==> src/rtl/prng_pkg.sv <==
// Shared constants, mode encoding and the Fibonacci LFSR step used by the
// dual-LFSR byte generator.
package prng_pkg;

    localparam int unsigned LFSR_MAX_W    = 64;
    localparam logic [15:0] DEF_DATA_TAPS = 16'hD008;
    localparam logic [7:0]  DEF_CTRL_TAPS = 8'hB8;
    localparam logic [15:0] DEF_DATA_SEED = 16'hACE1;
    localparam logic [7:0]  DEF_CTRL_SEED = 8'h5A;
    localparam int unsigned DEF_DIV       = 10_000_000;
    localparam int unsigned DEF_CTRL_DIV  = 1;

    typedef enum logic {
        MODE_FREE = 1'b0,
        MODE_BP   = 1'b1
    } prng_mode_e;

    // One Fibonacci step of a w-bit register held in the low bits of state.
    function automatic logic [LFSR_MAX_W-1:0] lfsr_next(
        input logic [LFSR_MAX_W-1:0] state,
        input logic [LFSR_MAX_W-1:0] taps,
        input int unsigned           w
    );
        logic [LFSR_MAX_W-1:0] mask;
        logic                  fb;
        mask = (LFSR_MAX_W'(1) << w) - LFSR_MAX_W'(1);
        fb   = ^(state & taps & mask);
        return ((state << 1) | LFSR_MAX_W'(fb)) & mask;
    endfunction

endpackage

==> src/rtl/prng_tick_gen.sv <==
// Step-tick prescaler: one tick per DIV enabled cycles, freezes when disabled,
// restarts from zero on clear.
module prng_tick_gen #(
    parameter int unsigned DIV = 1
) (
    input  logic clk,
    input  logic reset,
    input  logic i_en,
    input  logic i_clr,
    output logic o_tick_c
);

    localparam int unsigned    CNT_W = (DIV > 1) ? $clog2(DIV) : 1;
    localparam logic [CNT_W-1:0] LAST = CNT_W'(DIV - 1);

    logic [CNT_W-1:0] r_cnt;
    logic             w_wrap;

    assign w_wrap   = (r_cnt == LAST);
    assign o_tick_c = i_en && w_wrap;

    always_ff @(posedge clk) begin
        if (reset || i_clr) begin
            r_cnt <= '0;
        end else if (i_en) begin
            r_cnt <= w_wrap ? '0 : r_cnt + CNT_W'(1);
        end
    end

endmodule

==> src/rtl/prng_dual_lfsr.sv <==
// Pseudo-random sample generator: a data LFSR supplies bit pairs, a slower
// control LFSR selects one bit of each pair; valid/ready output with overrun flag.
module prng_dual_lfsr
    import prng_pkg::*;
#(
    parameter int unsigned        OUT_W     = 8,
    parameter int unsigned        DATA_W    = 16,
    parameter logic [DATA_W-1:0]  DATA_TAPS = DATA_W'(DEF_DATA_TAPS),
    parameter logic [OUT_W-1:0]   CTRL_TAPS = OUT_W'(DEF_CTRL_TAPS),
    parameter logic [DATA_W-1:0]  DATA_SEED = DATA_W'(DEF_DATA_SEED),
    parameter logic [OUT_W-1:0]   CTRL_SEED = OUT_W'(DEF_CTRL_SEED),
    parameter int unsigned        DIV       = DEF_DIV,
    parameter int unsigned        CTRL_DIV  = DEF_CTRL_DIV
) (
    input  logic              clk,
    input  logic              reset,
    input  logic              en,
    input  logic              mode,
    input  logic              seed_load,
    input  logic [DATA_W-1:0] seed_data,
    output logic [OUT_W-1:0]  out_data,
    output logic              out_valid,
    input  logic              out_ready,
    output logic              overrun
);

    localparam int unsigned      CCNT_W    = (CTRL_DIV > 1) ? $clog2(CTRL_DIV) : 1;
    localparam logic [CCNT_W-1:0] CCNT_LAST = CCNT_W'(CTRL_DIV - 1);

    logic [DATA_W-1:0] r_data;
    logic [OUT_W-1:0]  r_ctrl;
    logic [CCNT_W-1:0] r_ctrl_cnt;
    logic [OUT_W-1:0]  r_out_data;
    logic              r_valid;
    logic              r_overrun;

    logic              w_tick;
    logic              w_stall;
    logic              w_step;
    logic              w_ctrl_wrap;
    logic [DATA_W-1:0] w_data_step;
    logic [OUT_W-1:0]  w_ctrl_step;
    logic [OUT_W-1:0]  w_ctrl_next;
    logic [OUT_W-1:0]  w_map;

    prng_tick_gen #(
        .DIV (DIV)
    ) u_tick (
        .clk      (clk),
        .reset    (reset),
        .i_en     (en),
        .i_clr    (seed_load),
        .o_tick_c (w_tick)
    );

    // A backpressure stall drops the tick rather than deferring it.
    assign w_stall     = (mode == MODE_BP) && r_valid && !out_ready;
    assign w_step      = w_tick && !w_stall;
    assign w_ctrl_wrap = (r_ctrl_cnt == CCNT_LAST);

    // Next states; the zero guard keeps the registers out of lock-up for any tap mask.
    always_comb begin
        w_data_step = DATA_W'(lfsr_next(LFSR_MAX_W'(r_data), LFSR_MAX_W'(DATA_TAPS), DATA_W));
        w_ctrl_step = OUT_W'(lfsr_next(LFSR_MAX_W'(r_ctrl), LFSR_MAX_W'(CTRL_TAPS), OUT_W));
        if (w_data_step == '0) begin
            w_data_step = DATA_SEED;
        end
        if (w_ctrl_step == '0) begin
            w_ctrl_step = CTRL_SEED;
        end
        w_ctrl_next = w_ctrl_wrap ? w_ctrl_step : r_ctrl;
    end

    // Sample bit i picks one bit of data pair i under control bit i, post-step.
    always_comb begin
        w_map = '0;
        for (int i = 0; i < int'(OUT_W); i++) begin
            w_map[i] = w_ctrl_next[i] ? w_data_step[2*i+1] : w_data_step[2*i];
        end
    end

    always_ff @(posedge clk) begin
        if (reset) begin
            r_data     <= DATA_SEED;
            r_ctrl     <= CTRL_SEED;
            r_ctrl_cnt <= '0;
            r_out_data <= '0;
            r_valid    <= 1'b0;
            r_overrun  <= 1'b0;
        end else if (seed_load) begin
            r_data     <= (seed_data == '0) ? DATA_SEED : seed_data;
            r_ctrl     <= (seed_data[OUT_W-1:0] == '0) ? CTRL_SEED : seed_data[OUT_W-1:0];
            r_ctrl_cnt <= '0;
            r_valid    <= 1'b0;
            r_overrun  <= 1'b0;
        end else if (w_step) begin
            r_data     <= w_data_step;
            r_ctrl     <= w_ctrl_next;
            r_ctrl_cnt <= w_ctrl_wrap ? '0 : r_ctrl_cnt + CCNT_W'(1);
            r_out_data <= w_map;
            r_valid    <= 1'b1;
            if (r_valid && !out_ready) begin
                r_overrun <= 1'b1;
            end
        end else if (r_valid && out_ready) begin
            r_valid <= 1'b0;
        end
    end

    assign out_data  = r_out_data;
    assign out_valid = r_valid;
    assign overrun   = r_overrun;

endmodule
==> config.mk <==
export PLATFORM = asap7
export DESIGN_NAME = prng_dual_lfsr
export DESIGN_NICKNAME = d
export VERILOG_FILES = /design/src/rtl/prng_pkg.sv /design/src/rtl/prng_tick_gen.sv /design/src/rtl/prng_dual_lfsr.sv
export SDC_FILE = /design/constraint.sdc
export NUM_CORES = 1
export LEC_CHECK = 0
export CAP_MARGIN = 20
export CORE_AREA = 3 3 15.2 12.4
export CORNER = WC
export DETAILED_ROUTE_END_ITERATION = 16
export DIE_AREA = 0 0 18.2 15.4
export DONT_BUFFER_PORTS = 1
export GPL_TIMING_DRIVEN = 0
export SYNTH_ARGS = -nofsm -noshare
export SYNTH_HDL_FRONTEND = slang
export SYNTH_SLANG_ARGS = --single-unit
export TNS_END_PERCENT = 1
==> constraint.sdc <==
# times in ps, capacitances in fF
create_clock -name clk -period 590 [get_ports clk]
set_clock_uncertainty 10 [all_clocks]
set_input_delay 147.5 -clock clk [delete_from_list [all_inputs] [get_ports clk]]
set_output_delay 147.5 -clock clk [all_outputs]
set_load 1 [all_outputs]
# After elaboration in Yosys (flattened, before gate mapping)
# Cells that the tools add are included.
# totals
ff_bits	59
output_inout_bits	10
# classes
n_addsub	2
n_eq_ne	1
mux	21
bitwise_logic	3
n_reduce_logical	20
# op_table
op	n
XOR reduction 64 bit	2
two-way mux 16 bit	4
two-way mux 8 bit	5
logical NOT 16 bit	2
adder 24 x 1 -> 24 bit (second input constant)	1
equality test 24 bit (second input constant)	1
two-way mux 24 bit	1
logical NOT 8 bit	2
OR 16 x 1 -> 16 bit	1
two-way mux 1 bit	11
OR 8 x 1 -> 8 bit	1
logical AND 1 bit	6
AND reduction 2 bit	2
nonzero test 2 bit	2
logical NOT 1 bit	2
OR reduction 2 bit	1
adder 1 bit (second input constant)	1
logical OR 1 bit	1
NOT 1 bit	1

# Depth between registers and ports, before layout
# Gate-level depths: netlist (run 1).
# depth
depth_word	7
depth_mapped	8

# Cells and area by module
# A second synthesis (run 1) with hierarchy kept.
# unflattened
cells_unflattened	362
hier_area_um2	46.612
# by_module_without_submodules
module	n_inst	cells_per_inst	area_each_um2	seq_area_each_um2
prng_dual_lfsr	1	237	29.160	9.914
prng_tick_gen	1	125	17.452	6.998

# Least setup slack after synthesis (run 1)
# OpenSTA, ideal clock, no wires.
# synth_path
path_type	input to register
startpoint	input port en
endpoint	register u_tick.r_cnt[16]
setup_ps	28.1
arrival_ps	437.1
setup_slack_ps	114.7
path_stages	6
n_path_buf	1
cell_sequence	INVx1 -> OR4x1 -> BUFx6f -> OR4x1 -> XOR2x2 -> AND2x2
# synth_rtl
element	line	text
start: declaration	prng_dual_lfsr.sv:17	input logic en,
end signal: assignment	prng_tick_gen.sv:26	r_cnt <= w_wrap ? '0 : r_cnt + CNT_W'(1);
end: declaration	prng_tick_gen.sv:16	logic [CNT_W-1:0] r_cnt;

# Final worst setup path (run 1)
# layout_path
startpoint	register r_data[12]
endpoint	register r_out_data[7], in the netlist out_data[7]
# layout_between
elab_chain_len	5
# layout_lines
element	line	text
start: declaration	prng_dual_lfsr.sv:30	logic [DATA_W-1:0] r_data;
start signal: assignment	prng_dual_lfsr.sv:91	r_data <= (seed_data == '0) ? DATA_SEED : seed_data;
start signal: assignment	prng_dual_lfsr.sv:97	r_data <= w_data_step;
XOR reduction 64 bit	prng_pkg.sv:27	fb = ^(state & taps & mask);
OR 16 x 1 -> 16 bit (*)	prng_pkg.sv:28	return ((state << 1) | LFSR_MAX_W'(fb)) & mask;
logical NOT 16 bit (*)	prng_dual_lfsr.sv:65	if (w_data_step == '0) begin
two-way mux 16 bit (*)	prng_dual_lfsr.sv:65	
two-way mux 1 bit (*)	prng_dual_lfsr.sv:78	w_map[i] = w_ctrl_next[i] ? w_data_step[2*i+1] : w_data_step[2*i];
end signal: assignment	prng_dual_lfsr.sv:100	r_out_data <= w_map;
end: declaration	prng_dual_lfsr.sv:33	logic [OUT_W-1:0] r_out_data;
# Mark *: on every way between the ends. The rest lies on a longest branch, timed or not.
# A chain may end at the register's enable or synchronous reset.

==> run metrics, run 1 <==
Final setup violation count=0; hold_buf cts=0; RR Startpoint=r_data[12]; fill count=585; most common flop cell mapped by yosys=DFFHQNx1; hold_sp=seed_data[2]; power density cells=3496 nW/µm²; detailed-route DRC error count=0; Starting Density=44.57%; First-pass DRT Iterations=4; Die Width=18.20 µm; Int Pwr=0.1339 mW; Yosys top cell by area=DFFHQNx1; number of I/O pins=32; Static Leak=618.1 nW; CP startpoint=r_data[12]; Sink Count=58; Comb pwr share=12.4%; Post-Syn Area=48.25 µm²; WS Path Type=reg -> reg; register area share after synthesis=35.06%; gr ovfl total=0; deepest clock path buffer count=2; Min-Delay Path Class=in -> reg; Max IR drop VDD=0.001008 V; Buffers & Inverters on Critical Path=1; Clock power frac=33.3%; max-cap viol count=0; setup bufs post-CTS=0; Slowest cell on crit path=DFFHQNx1; Core Util, Final=47.57%; synth top area cells=DFFHQNx1 (35%), OR3x1 (4.9%), AO21x1 (4.2%); vias per cell=7.762; CP required=650 ps; Inserted Diodes=0; worst slew pin tran=184.5 ps; M2 wire length=511 µm; Final Cycle Share=85.97%; CTS resizes=0; Reg clk slew, reported paths=29 ps; CP Launch Type=flop; sequential share of power=54.3%; Syn Nets=396; CTS Buf Count=9; row count=33; WL M3=394 µm; unrepaired setup endpoints after global routing=no; final hold violations=0; Post-Route WL=1096 µm; crit-path cells=AND4x1 -> AND4x1 -> NAND2x1 -> NAND3x1 -> AO32x1 -> BUFx2; die area=280.3 µm²; H-Tree Depth=3; Final ANT Viol Nets=0; via count=3524; setup tns final=0 ps; FFs w/ async S/R, synth=0%; Final Cell Area=51.50 µm²; M4 routed WL=147 µm; GRT Overall Usage=4.672%; CTS tree=done; final net count=407; post-placement cell area=50.17 µm²; slowest stage delay, CP=122 ps; vias in the first global route=3020; status=complete, no violations; die height=15.40 µm; Arr. time, crit path=567 ps; Setup crit end kind=flop; top cell type's share of synthesized area=35.06%; # port buffers=0; Achievable Freq=1.971 GHz; Core ar.=108.3 µm²; Switching Power=0.04548 mW; cell family with most CP delay=simple AND/OR/NAND/NOR gates; commonest cells in the netlist=DFFHQNx1 (58), INVx1 (36), OR3x1 (27); Synth Area per Inst=0.1290 µm²; area grow syn2layout=6.740%; relative slew slack=42.35%; gpl congestion=0.5932; first-pass GRT wire length=1652 µm; PnR Total Power=0.1800 mW; Slew Limit Fails=0; First DRT Iteration DRCs=61; most numerous cell in the Yosys netlist=DFFHQNx1; fraction of layout cells with a size suffix above 1=27.32%; largest net degree at the start of global routing=11; Worst-Skew Late Latency=89 ps; cells after synthesis=374; HPWL Detailed=846 µm; wire per inst=2.414 µm; CP max FO=9; Crit path top cell by count=AND4x1; root buf cell=BUFx4; synth unique cells=35; fin crit period=507.2 ps; register bit total from synthesis=58; synth warn=1; Switching Share=25.26%
==> layout make-up <==
cell class                 count  area, µm²  area share, %
tap                           66      1.925          3.737
clock buffer                  14      1.327          2.576
buffer                        28      2.595          5.040
multi-input combinational    252      27.16          52.75
sequential                    58      16.91          32.84
inverter                      36      1.575          3.058
==> placed cells by master, fill, tap and decap left out, types with 11 or more instances in the layout <==
cell / n
AND2x2: 18
AND3x1: 18
AO21x1: 23
AO221x1: 11
BUFx2: 22
DFFHQNx1: 58
INVx1: 36
NAND2x1: 18
NOR2x1: 21
OR3x1: 27
OR4x1: 18
XOR2x2: 11
==> layer usage <==
metal	GRT usage, %	up-vias	share of wire, %
M7	0	-	0
M6	0	0	0
M5	1.518	4	3.7
M4	2.713	35	13
M3	6.458	227	36
M2	12.56	1917	47
M1	-	1341	-
==> flip-flops by register name, indices dropped and copies added, names as in the netlist <==
name / cells
u_tick.r_cnt: 24
out_valid: 1
out_data: 8
r_data: 16
overrun: 1
r_ctrl: 8
==> logic make-up (layout without fill, tap and decap cells) <==
kind of cell    Yosys count  in the layout  synth area share [%]
xor+xnor                 18             18                 5.984
flops                    58             58                 35.06
compound gates           79             79                 19.31
buf+inv                  64             78                 8.643
simple gates            155            155                 31.01
==> metrics by stage <==
stage,hold WS (ps),setup slack (ps),cells
after floorplan,72.67,114.7,374
after detailed placement,75.38,91.88,440
final,52.72,82.75,454
after CTS,50.81,95.25,454
after global placement,75.44,88.52,440
after global routing,47.14,76.91,454
==> power groups by stage <==
| stage | registers [mW] | logic, mW | clock network [mW] |
|---|---|---|---|
| final | 0.0978 | 0.0224 | 0.0599 |
| after global routing | 0.0979 | 0.0236 | 0.0631 |
| after floorplan | 0.100 | 0.0199 | 0 |
| after detailed placement | 0.101 | 0.0222 | 0 |
| after global placement | 0.101 | 0.0221 | 0 |
| after CTS | 0.0977 | 0.0223 | 0.0604 |
==> worst paths after layout <==
check,to,slack [ps],cells after the start
setup / recovery,out_data[7],83,6
hold / removal,r_ctrl[2],53,2
setup reg to reg,out_data[7],83,6
hold reg to reg,out_data[3],76,1
(Power assumes the default switching activity.)
==> run 2: changes to the inputs <==
- PLACE_DENSITY_LB_ADDON: not set -> 0.1
==> run 2 against run 1 <==
Net effect: critical path depth increased by 1; non-clock buffer count stayed put; register-to-register slack about the same; largest cell class unchanged.
==> run metrics, run 2 (synthesis gave the netlist of run 1 again) <==
status=complete, no violations; first-pass GRT wire length=1703 µm; final net count=407; H-Tree Depth=3; Inserted Diodes=0; Final ANT Viol Nets=0; Static Leak=629.9 nW; Final Cell Area=52.01 µm²; Reg clk slew, reported paths=30 ps; register bank with the most flops=u_tick.r_cnt; power density cells=3789 nW/µm²; Final Cycle Share=85.93%; Min-Delay Path Class=in -> reg; gr ovfl total=0; Post-Route WL=1101 µm; number of I/O pins=32; fin crit period=507.0 ps; CP Launch Type=flop; CP startpoint=u_tick.r_cnt[17]; worst setup margin=83.02 ps; gpl congestion=0.5827; Arr. time, crit path=569 ps; HPWL Detailed=850.1 µm; Reg-to-Reg End=out_data[0]; commonest non-fill, non-tap cell in the layout=DFFHQNx1; die height=15.40 µm; Worst-Skew Late Latency=89 ps; vias in the first global route=3119; First-pass DRT Iterations=3; CP required=652 ps; biggest regs=u_tick.r_cnt x24, r_data x16; M4 routed WL=124 µm; CP max FO=10; fraction of layout cells with a size suffix above 1=27.51%; CTS resizes=0; Die Width=18.20 µm; hold_sp=seed_data[9]; Setup crit end kind=flop; hold_buf cts=0; CTS tree=done; largest net degree at the start of global routing=11; RR Startpoint=u_tick.r_cnt[17]; max reg flops=24; post-placement cell area=50.17 µm²; unrepaired setup endpoints after global routing=no; Core Util, Final=48.04%; Achievable Freq=1.972 GHz; root buf cell=BUFx4; final hold violations=0; Sink Count=58; setup slack, reg-to-reg=83 ps; relative slew slack=47.25%; multi-input combinational cell area=27.16 µm²; row count=33; setup bufs post-CTS=0; register area=16.91 µm²; area grow syn2layout=7.797%; wire per inst=2.420 µm; WS Path Type=reg -> reg; setup tns final=0 ps; Starting Density=44.57%; # port buffers=0; M2 wire length=491 µm; fill count=573; deepest clock path buffer count=2; Hold Path Depth=2; Worst R2R Path Depth=7; Final setup violation count=0; die area=280.3 µm²; worst slew pin tran=168.8 ps; Core ar.=108.3 µm²; Max IR drop VDD=0.001185 V; CTS Buf Count=9; vias per cell=7.699; Worst Hold End=r_data[9]; worst slack, placed=84.19 ps; WL M3=435 µm; First DRT Iteration DRCs=141; commonest non-fill, non-tap cells in the layout=DFFHQNx1 (58), INVx1 (36), OR3x1 (27); detailed-route DRC error count=0; GRT Overall Usage=4.843%; Slew Limit Fails=0; via count=3503; max-cap viol count=0
run 2: cell count changes in the layout (fill, tap and decap cells not counted), sizes merged:
| cell | change |
|---|---|
| BUF | +1 |
run 2: metrics by stage:
| stage | total power, mW | hold WS [ps] | cells |
|---|---|---|---|
| 6_report | 0.1971 | 50.83 | 455 |
| 3_3_place_gp | 0.1232 | 75.77 | 440 |
| 5_1_grt | 0.2028 | 45.29 | 455 |
| 4_1_cts | 0.1980 | 48.43 | 455 |
| 3_5_place_dp | 0.1232 | 75.58 | 440 |
| 2_1_floorplan | 0.1200 | 72.67 | 374 |
run 2: where the power goes:
group | leakage, nW | switching [mW] | internal (mW)
clock | 32.3 | 0.0329 | 0.0440
combinational | 440 | 0.0110 | 0.0110
sequential | 158 | 0.00347 | 0.0940
total | 630 | 0.0474 | 0.149
run 2: final cells by class:
cell class	instances	share of cell area, %
Sequential cell	58	32.52
Clock buffer	15	3.532
Multi-Input combinational cell	252	52.23
Inverter	36	3.028
Buffer	28	4.990
Tap cell	66	3.701
run 2: critical path, stage by stage (launching register included):
cell	delay [ps]
DFFHQNx1	107
AND4x1	57
AND5x1	70
AND5x2	85
BUFx6f	47
AND3x1	45
AO32x1	39
BUFx3	26
run 2: how the worst max path moves through the flow:
stage	endpoint	slack, ps
2_1_floorplan	u_tick.r_cnt[16]	115
6_report	out_data[0]	83
4_1_cts	out_data[0]	83
5_1_grt	out_data[0]	70
3_3_place_gp	out_data[0]	83
3_5_place_dp	out_data[0]	84
run 2: routing by layer:
metal,vias to the layer above,global-route usage [%]
M7,-,0
M6,0,0
M5,2,1.700
M4,38,2.516
M3,208,7.429
M2,1913,12.30
M1,1342,-
==> run 3: changes to the inputs <==
- ABC_AREA: not set -> 1
- CORE_AREA: 3 3 15.2 12.4 -> 3 3 16.3 13.2
- DIE_AREA: 0 0 18.2 15.4 -> 0 0 19.3 16.2
- GPL_TIMING_DRIVEN: 0 -> not set
==> run 3 against run 2 <==
Net effect: clock power about the same; sequential share of layout area shrank 3.8 points; die area is 12% higher; sequential power barely moved.
==> run metrics, run 3 <==
synth unique cells=31; Worst-Skew Late Latency=89 ps; Final ANT Viol Nets=0; CP Launch Type=flop; setup bufs post-CTS=0; Crit path top cell by count=NAND2x1; Finished Layout Cells=543; fraction of layout cells with a size suffix above 1=19.75%; Int Pwr=0.1502 mW; register area share after synthesis=29.77%; setup tns final=0 ps; H-Tree Depth=3; sequential share of power=48.0%; vias in the first global route=3255; # port buffers=0; via count=3581; area grow syn2layout=3.490%; number of I/O pins=32; Post-Syn Area=56.80 µm²; First DRT Iteration DRCs=64; Achievable Freq=1.929 GHz; root buf cell=BUFx4; Min-Delay Path Class=in -> reg; gpl congestion=0.5376; Post-Route WL=1136 µm; detailed-route DRC error count=0; Die Width=19.30 µm; final net count=488; XOR/XNOR Fraction of Synth Area=2.259%; worst slack, placed=52.59 ps; Yosys top cell by area=DFFHQNx1; Compound-Gate Fraction of Synth Area=21.79%; Adder-Cell Fraction of Synth Area=0%; CP max FO=11; slowest stage delay, CP=123 ps; commonest non-fill, non-tap cells in the layout=NAND2x1 (69), INVx1 (66), AOI21x1 (58), DFFHQNx1 (58), NOR2x1 (42); status=complete, no violations; Final Cell Area=58.79 µm²; register bit total from synthesis=58; biggest regs=u_tick.r_cnt x24, r_data x16; Max IR drop VDD=0.001302 V; worst setup margin=71.55 ps; top cell type's share of synthesized area=29.77%; Core ar.=128.6 µm²; synth top area cells=DFFHQNx1 (30%), AOI21x1 (12%), NAND2x1 (11%); Reg clk slew, reported paths=30 ps; commonest non-fill, non-tap cell in the layout=NAND2x1; die area=312.7 µm²; post-placement cell area=56.92 µm²; Setup crit end kind=flop; First-pass DRT Iterations=2; Static Leak=625.3 nW; row count=36; Arr. time, crit path=592 ps; commonest cells in the netlist=NAND2x1 (69), INVx1 (66), AOI21x1 (58), DFFHQNx1 (58), NOR2x1 (42); die height=16.20 µm; placed cell count=527; most common flop cell mapped by yosys=DFFHQNx1; synth warn=1; CTS tree=done; CTS resizes=0; unrepaired setup endpoints after global routing=no; cells after synthesis=470; Final setup violation count=0; register bank with the most flops=u_tick.r_cnt; Slowest cell on crit path=DFFHQNx1; Clock power frac=37.9%; setup slack, reg-to-reg=72 ps; max reg flops=24; Slew Limit Fails=0; GRT Overall Usage=4.469%; crit-path cells=NOR3x2 -> NAND2x2 -> NOR2x2 -> NAND3x2 -> NAND2x1 -> BUFx2 -> NAND2x1 -> AOI21x1; Syn Nets=492; FFs w/ async S/R, synth=0%; Switching Power=0.05311 mW; hold_buf cts=0; post-synthesis simple-gate area fraction=36.73%; Final Cycle Share=87.87%; wire per inst=2.092 µm; CTS Buf Count=9; gr ovfl total=0; max-cap viol count=0; relative slew slack=41.56%; fin crit period=518.5 ps; first-pass GRT wire length=1756 µm; Comb pwr share=14.1%; Synth Area per Inst=0.1209 µm²; power density cells=3470 nW/µm²; Starting Density=44.17%; largest net degree at the start of global routing=29; most numerous cell in the Yosys netlist=NAND2x1; combinational family with the most area after synthesis=simple AND/OR/NAND/NOR gates; PnR Total Power=0.2040 mW; Switching Share=26.04%; vias per cell=6.595; Inserted Diodes=0; final hold violations=0; Sink Count=58; CP required=664 ps; WS Path Type=reg -> reg; deepest clock path buffer count=2; HPWL Detailed=893 µm; worst slew pin tran=187.0 ps
## run 3: cells by family (layout without fill, tap and decap cells)
| kind of cell | Yosys count | after routing |
|---|---|---|
| AND/OR/NAND/NOR | 206 | 206 |
| buffers and inverters | 88 | 89 |
| flip-flops | 58 | 58 |
| XOR/XNOR | 8 | 8 |
| AO/OA/AOI/OAI | 110 | 110 |
## run 3: through the flow
stage	utilization, %	hold WS (ps)
2_1_floorplan	-	71.18
5_1_grt	45.71	32.68
4_1_cts	45.71	36.01
6_report	45.71	42.51
3_5_place_dp	44.26	74.77
3_3_place_gp	44.26	73.50
## run 3: power groups by stage
| stage | Combinational (mW) | Sequential, mW | Clock (mW) |
|---|---|---|---|
| after floorplan | 0.0295 | 0.101 | 0 |
| after global placement | 0.0288 | 0.101 | 0 |
| after detailed placement | 0.0288 | 0.101 | 0 |
| after CTS | 0.0289 | 0.0979 | 0.0781 |
| after global routing | 0.0304 | 0.0980 | 0.0810 |
| final | 0.0288 | 0.0979 | 0.0773 |
## run 3: area by class of cell
cell class	instances	area, µm²
repair buffers	3	0.2333
fillers	683	69.81
multi-input cells	324	34.53
well taps	72	2.100
inverters	70	3.149
flip-flops and latches	58	16.91
clock buffers	16	1.866
## run 3: routing by layer
metal	global-route usage, %	wire (µm)	up-vias
M6	0	0	0
M1	-	-	1471
M5	1.684	53	0
M4	2.296	117	23
M3	6.474	414	149
M7	0	0	-
M2	11.70	551	1938
## run 3: worst paths after layout
kind	cells after the start	endpoint	start
max	8	r_ctrl[5]	u_tick.r_cnt[3]
min	1	r_data[9]	reset
max reg2reg	8	r_ctrl[5]	u_tick.r_cnt[3]
min reg2reg	1	u_tick.r_cnt[14]	u_tick.r_cnt[14]
## run 3: critical path: cells and delay by family (launching register included)
family	cells	cell delay [ps]
AO/OA/AOI/OAI	1	17
flip-flops	1	123
AND/OR/NAND/NOR	6	290
buffers and inverters	1	72
